### src/rtl/ps2_pkg.sv
// ps2_pkg
//   Shared definitions for the PS/2 host-to-device transmitter:
//   FSM state encoding, frame/command constants and small helper functions.
//   No ports (package).
package ps2_pkg;

  typedef enum logic [2:0] {
    PS2_IDLE       = 3'd0,
    PS2_INHIBIT    = 3'd1,
    PS2_WAIT_FIRST = 3'd2,
    PS2_SHIFT      = 3'd3,
    PS2_ACK        = 3'd4,
    PS2_WAIT_IDLE  = 3'd5,
    PS2_FAIL       = 3'd6
  } ps2_tx_state_t;

  localparam int DATA_BITS   = 8;
  localparam int FRAME_EDGES = 11;

  localparam logic [7:0] CMD_SET_LED = 8'hED;
  localparam logic [7:0] CMD_RESET   = 8'hFF;
  localparam logic [7:0] RESP_ACK    = 8'hFA;

  // Whole-MHz clocks only; the division happens first so the product
  // stays inside 32 bits for realistic timeouts.
  function automatic logic [31:0] us_to_cycles(input int unsigned clk_hz,
                                               input int unsigned us);
    return 32'((clk_hz / 32'd1_000_000) * us);
  endfunction

  function automatic logic odd_parity(input logic [7:0] d);
    return ~^d;
  endfunction

endpackage

### src/rtl/ps2_host_tx_if.sv
// ps2_host_tx_if
//   Command handshake between a host controller and ps2_host_tx.
//   tx_data/tx_valid   : command byte and request (master -> slave)
//   tx_ready/busy      : idle / transfer-in-progress status
//   done               : one-cycle end-of-transfer pulse
//   ack_err/timeout_err: failure cause, valid with done, held until next accept
interface ps2_host_tx_if;
  logic [7:0] tx_data;
  logic       tx_valid;
  logic       tx_ready;
  logic       busy;
  logic       done;
  logic       ack_err;
  logic       timeout_err;

  modport master (
    output tx_data, tx_valid,
    input  tx_ready, busy, done, ack_err, timeout_err
  );

  modport slave (
    input  tx_data, tx_valid,
    output tx_ready, busy, done, ack_err, timeout_err
  );
endinterface

### src/rtl/ps2_sync.sv
// ps2_sync
//   Two-flop synchronizer for a raw PS/2 pin plus a falling-edge pulse.
//   clk, clrn : system clock, async active-low reset
//   din_i     : raw pin level
//   sync_o    : synchronized level
//   fall_o    : one-cycle pulse when the synchronized level goes 1 -> 0
module ps2_sync (
  input  logic clk,
  input  logic clrn,
  input  logic din_i,
  output logic sync_o,
  output logic fall_o
);

  logic meta_q, sync_q, prev_q;

  // Reset to 1 because an idle PS/2 line is pulled high; this avoids a
  // spurious falling edge right after reset.
  always_ff @(posedge clk or negedge clrn) begin
    if (!clrn) begin
      meta_q <= 1'b1;
      sync_q <= 1'b1;
      prev_q <= 1'b1;
    end else begin
      meta_q <= din_i;
      sync_q <= meta_q;
      prev_q <= sync_q;
    end
  end

  assign sync_o = sync_q;
  assign fall_o = prev_q & ~sync_q;

endmodule

### src/rtl/ps2_host_tx.sv
// ps2_host_tx
//   PS/2 host-to-device transmitter: inhibit, request-to-send, 11-clock
//   frame driven on device falling edges, acknowledge check, and result
//   reporting. Pins are open-drain: an *_oe of 1 pulls the line low.
//   clk, clrn    : system clock, async active-low reset
//   bus          : command handshake (ps2_host_tx_if.slave)
//   ps2_clk_in   : raw PS/2 clock pin level
//   ps2_data_in  : raw PS/2 data pin level
//   ps2_clk_oe   : 1 pulls the clock pin low
//   ps2_data_oe  : 1 pulls the data pin low
//   Build option: PS2_TX_RETRY_EN - retry the same byte once after a NACK or
//   timeout; only the final attempt reports done and error flags.
module ps2_host_tx
  import ps2_pkg::*;
#(
  parameter int unsigned CLK_HZ           = 100_000_000,
  parameter int unsigned INHIBIT_US       = 100,
  parameter int unsigned START_TIMEOUT_US = 15000,
  parameter int unsigned FRAME_TIMEOUT_US = 2000
) (
  input  logic         clk,
  input  logic         clrn,
  ps2_host_tx_if.slave bus,
  input  logic         ps2_clk_in,
  input  logic         ps2_data_in,
  output logic         ps2_clk_oe,
  output logic         ps2_data_oe
);

`ifdef PS2_TX_RETRY_EN
  localparam bit RetryEn = 1'b1;
`else
  localparam bit RetryEn = 1'b0;
`endif

  localparam logic [2:0] ST_IDLE       = PS2_IDLE;
  localparam logic [2:0] ST_INHIBIT    = PS2_INHIBIT;
  localparam logic [2:0] ST_WAIT_FIRST = PS2_WAIT_FIRST;
  localparam logic [2:0] ST_SHIFT      = PS2_SHIFT;
  localparam logic [2:0] ST_ACK        = PS2_ACK;
  localparam logic [2:0] ST_WAIT_IDLE  = PS2_WAIT_IDLE;
  localparam logic [2:0] ST_FAIL       = PS2_FAIL;

  localparam logic [31:0] InhibitCyc = us_to_cycles(CLK_HZ, INHIBIT_US);
  localparam logic [31:0] StartCyc   = us_to_cycles(CLK_HZ, START_TIMEOUT_US);
  localparam logic [31:0] FrameCyc   = us_to_cycles(CLK_HZ, FRAME_TIMEOUT_US);
  // Edges 1..9 put data bits then parity on the line; edge 10 is the stop bit.
  localparam logic [3:0]  LastDrvEdge = 4'(DATA_BITS + 1);

  logic [2:0]  state_q, state_d;
  logic [31:0] cnt_q, cnt_d;
  logic [31:0] frame_cnt_q, frame_cnt_d;
  logic [8:0]  shift_q, shift_d;
  logic [7:0]  data_q, data_d;
  logic [3:0]  edge_cnt_q, edge_cnt_d;
  logic        clk_oe_q, clk_oe_d;
  logic        data_oe_q, data_oe_d;
  logic        done_q, done_d;
  logic        ack_err_q, ack_err_d;
  logic        timeout_err_q, timeout_err_d;
  logic        fail_nack_q, fail_nack_d;
  logic        retry_q, retry_d;

  logic clk_sync, clk_fall, data_sync, data_fall_unused;
  logic [31:0] cnt_inc, frame_inc;
  logic frame_expired;

  ps2_sync u_clk_sync (
    .clk(clk), .clrn(clrn), .din_i(ps2_clk_in),
    .sync_o(clk_sync), .fall_o(clk_fall)
  );

  ps2_sync u_data_sync (
    .clk(clk), .clrn(clrn), .din_i(ps2_data_in),
    .sync_o(data_sync), .fall_o(data_fall_unused)
  );

  assign cnt_inc       = (cnt_q == '1) ? cnt_q : cnt_q + 32'd1;
  assign frame_inc     = (frame_cnt_q == '1) ? frame_cnt_q : frame_cnt_q + 32'd1;
  assign frame_expired = (frame_cnt_q >= FrameCyc - 32'd1);

  always_comb begin
    state_d       = state_q;
    cnt_d         = cnt_q;
    frame_cnt_d   = frame_cnt_q;
    shift_d       = shift_q;
    data_d        = data_q;
    edge_cnt_d    = edge_cnt_q;
    clk_oe_d      = clk_oe_q;
    data_oe_d     = data_oe_q;
    done_d        = 1'b0;
    ack_err_d     = ack_err_q;
    timeout_err_d = timeout_err_q;
    fail_nack_d   = fail_nack_q;
    retry_d       = retry_q;

    case (state_q)
      ST_IDLE: begin
        if (bus.tx_valid) begin
          data_d        = bus.tx_data;
          shift_d       = {odd_parity(bus.tx_data), bus.tx_data};
          ack_err_d     = 1'b0;
          timeout_err_d = 1'b0;
          retry_d       = 1'b0;
          cnt_d         = '0;
          clk_oe_d      = 1'b1;
          data_oe_d     = 1'b0;
          state_d       = ST_INHIBIT;
        end
      end

      // Clock is held low for InhibitCyc cycles; data goes low on the last
      // of them so the start bit is in place when the clock is released.
      ST_INHIBIT: begin
        cnt_d = cnt_inc;
        if (cnt_q == InhibitCyc - 32'd2) begin
          data_oe_d = 1'b1;
        end
        if (cnt_q >= InhibitCyc - 32'd1) begin
          clk_oe_d = 1'b0;
          cnt_d    = '0;
          state_d  = ST_WAIT_FIRST;
        end
      end

      ST_WAIT_FIRST: begin
        cnt_d = cnt_inc;
        if (clk_fall) begin
          edge_cnt_d  = 4'd1;
          data_oe_d   = ~shift_q[0];
          shift_d     = {1'b0, shift_q[8:1]};
          frame_cnt_d = '0;
          state_d     = ST_SHIFT;
        end else if (cnt_q >= StartCyc - 32'd1) begin
          fail_nack_d = 1'b0;
          clk_oe_d    = 1'b0;
          data_oe_d   = 1'b0;
          state_d     = ST_FAIL;
        end
      end

      ST_SHIFT: begin
        frame_cnt_d = frame_inc;
        if (frame_expired) begin
          fail_nack_d = 1'b0;
          data_oe_d   = 1'b0;
          state_d     = ST_FAIL;
        end else if (clk_fall) begin
          edge_cnt_d = edge_cnt_q + 4'd1;
          if (edge_cnt_q < LastDrvEdge) begin
            data_oe_d = ~shift_q[0];
            shift_d   = {1'b0, shift_q[8:1]};
          end else begin
            data_oe_d = 1'b0;
            state_d   = ST_ACK;
          end
        end
      end

      ST_ACK: begin
        frame_cnt_d = frame_inc;
        if (frame_expired) begin
          fail_nack_d = 1'b0;
          state_d     = ST_FAIL;
        end else if (clk_fall) begin
          if (data_sync) begin
            fail_nack_d = 1'b1;
            state_d     = ST_FAIL;
          end else begin
            state_d = ST_WAIT_IDLE;
          end
        end
      end

      ST_WAIT_IDLE: begin
        frame_cnt_d = frame_inc;
        if (frame_expired) begin
          fail_nack_d = 1'b0;
          state_d     = ST_FAIL;
        end else if (clk_sync && data_sync) begin
          done_d  = 1'b1;
          state_d = ST_IDLE;
        end
      end

      // Errors are only published when no retry remains, so an attempt
      // that is retried stays invisible to the host.
      ST_FAIL: begin
        clk_oe_d  = 1'b0;
        data_oe_d = 1'b0;
        if (RetryEn && !retry_q) begin
          retry_d  = 1'b1;
          shift_d  = {odd_parity(data_q), data_q};
          cnt_d    = '0;
          clk_oe_d = 1'b1;
          state_d  = ST_INHIBIT;
        end else begin
          done_d        = 1'b1;
          ack_err_d     = fail_nack_q;
          timeout_err_d = ~fail_nack_q;
          state_d       = ST_IDLE;
        end
      end

      default: begin
        clk_oe_d  = 1'b0;
        data_oe_d = 1'b0;
        state_d   = ST_IDLE;
      end
    endcase
  end

  // Output enables are registers with async reset so both lines are
  // released the moment clrn asserts, even mid-frame.
  always_ff @(posedge clk or negedge clrn) begin
    if (!clrn) begin
      state_q       <= ST_IDLE;
      cnt_q         <= '0;
      frame_cnt_q   <= '0;
      shift_q       <= '0;
      data_q        <= '0;
      edge_cnt_q    <= '0;
      clk_oe_q      <= 1'b0;
      data_oe_q     <= 1'b0;
      done_q        <= 1'b0;
      ack_err_q     <= 1'b0;
      timeout_err_q <= 1'b0;
      fail_nack_q   <= 1'b0;
      retry_q       <= 1'b0;
    end else begin
      state_q       <= state_d;
      cnt_q         <= cnt_d;
      frame_cnt_q   <= frame_cnt_d;
      shift_q       <= shift_d;
      data_q        <= data_d;
      edge_cnt_q    <= edge_cnt_d;
      clk_oe_q      <= clk_oe_d;
      data_oe_q     <= data_oe_d;
      done_q        <= done_d;
      ack_err_q     <= ack_err_d;
      timeout_err_q <= timeout_err_d;
      fail_nack_q   <= fail_nack_d;
      retry_q       <= retry_d;
    end
  end

  assign bus.tx_ready    = (state_q == ST_IDLE);
  assign bus.busy        = (state_q != ST_IDLE);
  assign bus.done        = done_q;
  assign bus.ack_err     = ack_err_q;
  assign bus.timeout_err = timeout_err_q;
  assign ps2_clk_oe      = clk_oe_q;
  assign ps2_data_oe     = data_oe_q;

endmodule
### src/flat_wrapper.sv
// flat-port wrapper written by rule: the top's interface ports become plain ports
module ps2_host_tx_flat import ps2_pkg::*;
#(
  parameter int unsigned CLK_HZ           = 100_000_000,
  parameter int unsigned INHIBIT_US       = 100,
  parameter int unsigned START_TIMEOUT_US = 15000,
  parameter int unsigned FRAME_TIMEOUT_US = 2000
)
  (clk, clrn, ps2_clk_in, ps2_data_in, ps2_clk_oe, ps2_data_oe, bus_tx_data, bus_tx_valid, bus_tx_ready, bus_busy, bus_done, bus_ack_err, bus_timeout_err);
  ps2_host_tx_if bus_i ();
  input  logic clk;
  input  logic clrn;
  input  logic ps2_clk_in;
  input  logic ps2_data_in;
  output logic ps2_clk_oe;
  output logic ps2_data_oe;
  input wire logic [$bits(bus_i.tx_data)-1:0] bus_tx_data;
  input wire logic [$bits(bus_i.tx_valid)-1:0] bus_tx_valid;
  output wire logic [$bits(bus_i.tx_ready)-1:0] bus_tx_ready;
  output wire logic [$bits(bus_i.busy)-1:0] bus_busy;
  output wire logic [$bits(bus_i.done)-1:0] bus_done;
  output wire logic [$bits(bus_i.ack_err)-1:0] bus_ack_err;
  output wire logic [$bits(bus_i.timeout_err)-1:0] bus_timeout_err;
  assign bus_i.tx_data = bus_tx_data;
  assign bus_i.tx_valid = bus_tx_valid;
  assign bus_tx_ready = bus_i.tx_ready;
  assign bus_busy = bus_i.busy;
  assign bus_done = bus_i.done;
  assign bus_ack_err = bus_i.ack_err;
  assign bus_timeout_err = bus_i.timeout_err;
  ps2_host_tx #(.CLK_HZ(CLK_HZ), .INHIBIT_US(INHIBIT_US), .START_TIMEOUT_US(START_TIMEOUT_US), .FRAME_TIMEOUT_US(FRAME_TIMEOUT_US)) u_core (.clk(clk), .clrn(clrn), .bus(bus_i), .ps2_clk_in(ps2_clk_in), .ps2_data_in(ps2_data_in), .ps2_clk_oe(ps2_clk_oe), .ps2_data_oe(ps2_data_oe));
endmodule
### config.mk
export PLATFORM = asap7
export DESIGN_NAME = ps2_host_tx_flat
export DESIGN_NICKNAME = d
export VERILOG_FILES = /design/src/rtl/ps2_pkg.sv /design/src/rtl/ps2_host_tx_if.sv /design/src/rtl/ps2_sync.sv /design/src/rtl/ps2_host_tx.sv /design/src/flat_wrapper.sv
export SDC_FILE = /design/constraint.sdc
export NUM_CORES = 1
export LEC_CHECK = 0
export ABC_AREA = 0
export BUFFER_PORTS_ARGS = -buffer_cell BUFx2_ASAP7_75t_R
export CORE_AREA = 1 1 12.7 12.9
export CORNER = TC
export DETAILED_ROUTE_END_ITERATION = 6
export DIE_AREA = 0 0 13.7 13.9
export PLACE_DENSITY_LB_ADDON = 0.25
export SETUP_SLACK_MARGIN = 5.0
export SLEW_MARGIN = 10
export SYNTH_ARGS = -nofsm -noshare
export SYNTH_HDL_FRONTEND = slang
export SYNTH_SLANG_ARGS = --single-unit
### constraint.sdc
# times in ps, capacitances in fF
create_clock -name clk -period 480 [get_ports clk]
set_input_delay 72 -clock clk [delete_from_list [all_inputs] [get_ports clk]]
set_output_delay 72 -clock clk [all_outputs]
set_load 5 [all_outputs]
==> impl_summary.md, run 1 <==
Outcome
The run finished with clean final reports.

Place
The count of buffers inserted at the top-level ports is 19. After detailed placement, the design holds a cell count of 701. The HPWL after detailed placement is 934 um.

At the end of routability-driven placement, the weighted congestion stood at 0.540. Prior to clock tree synthesis, the placed netlist has a worst setup slack of 69.3 ps.

Final layout
The share of layout cells above drive strength 1 is 0.248. The antenna diode count is 0. Compared with the post-synthesis result, the final layout area differs by 11.7%. Measured on the finished design, the core utilization comes to 0.630. The final standard cell count with taps included and fillers excluded is 719. For this run, the post-layout net count is 641.

Synth
After synthesis, the largest family of logic cells by area is simple AND/OR/NAND/NOR gates. The share of the synthesized area in the top cell type is 0.451. By area the synthesized netlist is led by DFFASRHQNx1 45%, AND3x1 5.0%, NAND2x1 4.7%. The xor and xnor area share after synthesis is 0.0524. Of the total synthesized cell area, the portion taken by AND, OR, NAND and NOR gates is 0.294.

The total of warnings raised by yosys is 1. The post-synthesis compound-gate area fraction is 0.161. Synthesis handed over a netlist of 522 instances. The biggest area contributor in the post-synthesis netlist is DFFASRHQNx1.

The mean cell area of the mapped netlist is 0.146 um^2. The register area share after synthesis is 0.451. The area of the mapped netlist is 76.5 um^2. In this run, synthesis produced a sequential element count of 91.

Of the total synthesized cell area, the portion taken by full adders, half adders and majority gates is 0. The number of library cell types mapped by synthesis is 33.

Routing
The number of iterations in the first detailed-routing pass is 4. After detailed routing, the average wire length per cell comes to 1.78 um. After detailed routing, the total wire length is 1.28 mm. The violation count after the first detailed-routing iteration is 152.

The post-detailed-route via-to-cell ratio is 7.29. After detailed routing, the number of remaining DRC violations is 0. The remaining antenna violation count is 0. The routed layout has 5241 vias.

Worst setup path
The endpoint arrival time on the critical path is 469 ps. The critical path start-end classification is reg2reg. STA classifies the critical path startpoint as a flip-flop.

The worst setup path is captured at a flip-flop. The critical path data required time is 529 ps. The critical-path maximum fanout is 10.

Timing
The worst relative slew slack is 0.430. For this run, the top clock speed supported by timing is 2380 MHz. The setup TNS is 0 ps.

Setup violations remaining at the end of the flow were counted as 0. Between clock sinks in the finished design, the worst skew comes to 4.16 ps. The number of max-slew violations in the final report is 0.

The final worst-path cycle share is 0.875. The pin slew with the least headroom to its limit is 183 ps. Setup repair after global routing left no endpoint under its margin. The number of failing hold endpoints at the final stage is 0. The final critical-path required period is 420 ps. The worst path meets setup with 60.0 ps of slack.

GRT
After global routing the overflow that remains totals 0. The via count of the first global-routing pass is 4776. The first global-routing pass estimated 2.16 mm of wire. The overall global routing resource usage is 0.0843. Entering global routing, the biggest net connects 56 pins.

Die
The horizontal die dimension is 13.7 um. The die span in y is 13.9 um. For this design the top-level I/O count stands at 20. Row generation in the floorplan step produced 43 rows. The core region is 135 um^2.

The initial utilization of the core area, before any placement, comes to 0.565. The floorplan step defined a die boundary enclosing 190 um^2.

Clock network
Buffers added to address setup during post-CTS repair amount to 0. The clock-pin slew on the worst setup and hold paths is 26 ps. The number of buffers created by CTS is 9. CTS saw 91 sinks. For this design, the CTS-stage hold fixing added 0 buffers.

CTS placed an instance of BUFx4 at the clock tree root. The CTS tree is built. The clock tree synthesis step divided the H-tree into 3 levels.

The insertion delay to the later sink of the worst-skew pair is 65 ps. The count of cells resized by post-cts repair is 0. The maximum number of buffers from clock root to sink is 2.

Pwr
The leakage power summed over all cells is 60.1 nW. After layout, the design draws a total of 0.710 mW. The areal power density over the cells is 8320 nW/um^2. The maximum vdd ir drop is 4.20 mV.

Job
Max-cap violations in this run came to 0.

Worst hold path
The min-delay analysis places its worst path in the category in2reg.
## final cells by class
type	instances	area (um^2)
fill	720	50.0
multi-input combinational	375	38.8
sequential	91	34.5
tie	91	3.98
tap	86	2.51
timing repair buffer	28	2.22
clock buffer	14	1.85
inverter	32	1.41
clock inverter	2	0.160
## logic make-up after synthesis
family,count (synthesis)
other,1
DFF,91
xor gates and xnor gates,25
buffers and inverters,55
AOI/OAI and AO/OA,110
and+or+nand+nor,240
## cell usage after synthesis (all sizes together)
master and count:
AO33 1, AND4 12, OR2 18, AND2 28
INV 32, OAI21 29, OAI22 2, OA211 21
DFFASRHQN 91, AOI21 16, OA21 14, BUF 23
NAND2 41, AO32 3, AND3 45, XNOR2 9
NAND3 1, AO22 4, NOR3 4, XOR2 16
OR3 39, AO21 19, OR4 29, TIEHI 1
NOR2 10, AOI211 1, AND5 4, OR5 9
## registers in the layout, summed over array words and instances, names as in the netlist, 3 cells and up
signal and cells:
u_core.edge_cnt_q 4, u_core.frame_cnt_q 32, u_core.cnt_q 32, u_core.state_q 3
u_core.shift_q 9
## per-stage QoR
| stage | hold slack [ps] | instance area [um^2] |
|---|---|---|
| finish | 21.6 | 85.4 |
| floorplan | 45.3 | 80.4 |
| CTS | 1.98 | 85.2 |
| global route | 15.6 | 85.4 |
| detailed placement | 48.8 | 83.2 |
| global placement | 46.7 | 83.2 |
## placed cells by master, fill, tap and decap left out, types with 7 or more instances in the layout
cell,synthesis,layout
AOI21x1,16,16
AND2x2,27,27
OA21x2,14,14
OAI21x1,29,29
OA211x2,21,21
OR2x2,18,18
OR4x1,25,25
INVx1,31,31
TIEHIx1,1,91
AND4x1,12,12
XOR2x2,16,16
DFFASRHQNx1,91,91
OR3x1,39,39
XNOR2x2,9,9
NOR2x1,10,10
AO21x1,19,19
BUFx4,0,9
NAND2x1,41,41
OR5x1,9,9
AND3x1,44,44
BUFx3,5,7
BUFx2,18,20
## routing by layer
metal  wire length, um  share of wire  track usage  up-vias
M1                   -              -            -     1991
M2                 482           0.38        0.190     2953
M3                 680           0.53        0.177      270
M4                  92          0.072       0.0178       27
M5                  26          0.020       0.0263        0
M6                   0              0            0        0
M7                   0              0            0        -
## worst paths after layout
kind	start	endpoint	slack, ps	cells after the start
max in group asynchronous	clrn	u_core.shift_q[5]	349	2
min in group asynchronous	clrn	u_core.cnt_q[3]	30	1
worst min register to register	u_core.u_data_sync.meta_q	u_core.u_data_sync.sync_o	44	1
worst max-delay path	u_core.frame_cnt_q[8]	u_core.frame_cnt_q[30]	60	7
worst min-delay path	ps2_clk_in	u_core.u_clk_sync.meta_q	22	2
worst max register to register	u_core.frame_cnt_q[8]	u_core.frame_cnt_q[30]	60	7
## report_power, final
group	internal (mW)	switching (mW)
registers	0.204	0.0375
clock network	0.0737	0.0722
logic	0.139	0.184
total	0.416	0.294
## critical path: stages (launching register included)
cell         delay [ps]
DFFASRHQNx1          77
OR4x1                44
OR3x1                57
OR3x1                44
OR5x1                72
OR4x1                50
XOR2x2               36
AND2x2               19
(Power assumes the default switching activity.)
==> run 2: changes to the inputs <==
==> constraint.sdc (replaced) <==
# times in ps, capacitances in fF
create_clock -name clk -period 480 [get_ports clk]
set_input_delay 96 -clock clk [delete_from_list [all_inputs] [get_ports clk]]
set_output_delay 96 -clock clk [all_outputs]
set_load 5 [all_outputs]
==> run 2 against run 1 <==
Net effect: worst hold slack improved by 7.3 ps; global-route usage did not move; wire length fell by 0.47%; total power barely moved; sequential share of layout area rose by 0.069 points; final cell count fell by 0.28%; fmax rose by 0.20%; combinational power barely moved; critical path type unchanged.
==> impl_summary.md, run 2 (same netlist as run 1, synthesis figures left out) <==
Die
The starting utilization of the core area was 0.565 (unchanged). The site row count is 43 (unchanged). The core footprint is 135 um^2 (unchanged). The area of the die is 190 um^2 (unchanged). The number of I/O pins was 20 (unchanged).

The horizontal die dimension is 13.7 um (unchanged). The die span in y came to 13.9 um (unchanged).

Routing
The M4 wire length was 95 um (was 92 um). The violation count after the first detailed-routing iteration was 138 (was 152). The number of iterations in the first detailed-routing pass came to 4 (unchanged). The post-detailed-route via-to-cell ratio is 7.33 (was 7.29).

The routed length on M3 is 674 um (was 680 um). The remaining antenna violation count is 0 (unchanged). The detailed-route wire length per cell is 1.78 um (about the same). The via count is 5255 (was 5241). The routed wire length was 1.28 mm (about the same). The wire length on M2 came to 479 um (was 482 um). The post-detailed-route DRC marker count is 0 (unchanged).

Timing
The largest clock skew in the final design was 4.40 ps (was 4.16 ps). The worst relative slew slack was 0.415 (was 0.430). The pin slew with the least headroom to its limit is 187 ps (was 183 ps). The setup TNS is 0 ps (unchanged).

The number of failing hold endpoints at the final stage is 0 (unchanged). The final critical-path required period was 419 ps (was 420 ps). The number of endpoints failing setup at the final stage came to 0 (unchanged).

The final worst-path cycle share is 0.873 (was 0.875). Setup repair after global routing missed its margin: no (unchanged). The maximum clock frequency is 2390 MHz (was 2380 MHz). The number of max-slew violations in the final report is 0 (unchanged).

Worst setup path
The cell type of the slowest stage on the worst timing path was DFFASRHQNx1 (unchanged). CP cell instances: OR4x1 > OR3x1 > OR3x1 > OR5x1 > OR4x1 > XOR2x2 > AND2x2 (unchanged). The critical path capture point type is a flip-flop (unchanged). The critical-path maximum fanout is 10 (unchanged). The number of buffers and inverters on the critical path came to 0 (unchanged). The critical path start-end classification was reg2reg (unchanged). The endpoint arrival time on the critical path is 468 ps (was 469 ps). The critical path data required time was 529 ps (about the same). The element type at the critical path start is a flip-flop (unchanged).

The worst stage delay on the critical path is 77 ps (about the same). The top cell family by delay on the critical path is simple AND/OR/NAND/NOR gates (unchanged).

Place
The global placement routability congestion came to 0.540 (unchanged). The count of buffers inserted at the top-level ports is 19 (unchanged). The number of placed instances with taps included is 701 (unchanged). The HPWL after detailed placement is 934 um (unchanged).

Clock network
The insertion delay to the later sink of the worst-skew pair is 65 ps (about the same). The CTS H-tree depth is 3 (unchanged). The maximum number of buffers from clock root to sink came to 2 (unchanged).

The clock-pin slew on the worst setup and hold paths is 26 ps (about the same). The root cell of the clock tree was BUFx4 (unchanged). The number of buffers inserted by hold repair at cts came to 0 (unchanged). The CTS tree is built (unchanged).

The number of buffers created by CTS was 9 (unchanged). The number of clock sinks is 91 (unchanged). The number of post-CTS setup repair buffers is 0 (unchanged). The count of cells resized by post-cts repair was 0 (unchanged).

Final layout
Leading cell types in the layout, fill and taps excluded: 91 x DFFASRHQNx1, 91 x TIEHIx1, 44 x AND3x1 (unchanged). The layout overhead on the synthesized area is 11.5% (was 11.7%). The share of the core filled with cells in the final layout is 0.629 (was 0.630). The number of nets in the layout is 639 (was 641).

The final standard cell count with taps included and fillers excluded is 717 (was 719). Leading registers by flop count: u_core.cnt_q: 32 flops, u_core.frame_cnt_q: 32 flops, u_core.shift_q: 9 flops (unchanged). The share of layout cells above drive strength 1 was 0.246 (was 0.248). The antenna diode count is 0 (unchanged).

Worst hold path
The classification of the worst-slack hold path is in2reg (unchanged).

Pwr
The cell-internal power came to 0.416 mW (about the same). The leakage power summed over all cells is 60.0 nW (was 60.1 nW). The areal power density over the cells is 8330 nW/um^2 (was 8320 nW/um^2). The sequential cell fraction of total power is 0.340 (about the same). The portion of total power attributed to the clock network came to 0.206 (about the same).

The maximum vdd ir drop was 4.20 mV (about the same). The post-route total power came to 0.710 mW (about the same). The switching power share of the total is 0.414 (about the same).

The switching power summed over all nets was 0.293 mW (was 0.294 mW). The fraction of power consumed by combinational cells is 0.454 (was 0.455).

GRT
The first-pass GRT wire length is 2.16 mm (unchanged). The overall global routing resource usage is 0.0843 (unchanged). The total congestion overflow is 0 (unchanged). The via count of the first global-routing pass is 4776 (unchanged).

The pin count of the biggest net entering global routing is 56 (unchanged).

Outcome
Outcome: finished clean (unchanged).

Job
The max capacitance violation total is 0 (unchanged).
==> run 2: power by group through the flow <==
stage | Combinational, mW | Sequential (mW) | Clock (mW)
finish | 0.322 | 0.241 | 0.146
global route | 0.338 | 0.244 | 0.156
CTS | 0.323 | 0.241 | 0.149
detailed placement | 0.321 | 0.246 | 0
global placement | 0.318 | 0.245 | 0
floorplan | 0.295 | 0.237 | 0
==> run 2: final timing paths <==
kind / from / endpoint / slack, ps / cells after the start
setup / recovery: u_core.frame_cnt_q[8] / u_core.frame_cnt_q[30] / 61 / 7
hold / removal: ps2_clk_in / u_core.u_clk_sync.meta_q / 29 / 1
setup reg to reg: u_core.frame_cnt_q[8] / u_core.frame_cnt_q[30] / 61 / 7
min in group asynchronous: clrn / u_core.cnt_q[2] / 53 / 1
hold reg to reg: u_core.u_data_sync.meta_q / u_core.u_data_sync.sync_o / 44 / 1
max in group asynchronous: clrn / u_core.shift_q[5] / 329 / 2
==> run 2: cell type report <==
type / instances / area [um^2]
Sequential cell: 91 / 34.5
Clock inverter: 2 / 0.160
Timing Repair Buffer: 26 / 2.07
Tap cell: 86 / 2.51
Multi-Input combinational cell: 375 / 38.8
Clock buffer: 14 / 1.85
Inverter: 32 / 1.41
Fill cell: 720 / 50.2
Tie cell: 91 / 3.98
==> run 2: layer usage <==
metal,up-vias,global-route usage,part of all wire
M1,1987,-,-
M4,25,0.0178,0.075
M2,2957,0.190,0.38
M7,-,0,0
M5,0,0.0263,0.020
M3,286,0.177,0.53
M6,0,0,0
==> run 2: through the flow <==
stage          area [um^2]  worst slack [ps]  hold slack (ps)
6_report              85.2              60.9             28.9
5_1_grt               85.2              50.1             22.5
3_5_place_dp          83.2              69.3             48.8
4_1_cts               85.2              62.8             26.0
2_1_floorplan         80.4              81.6             46.6
3_3_place_gp          83.2              74.0             46.7
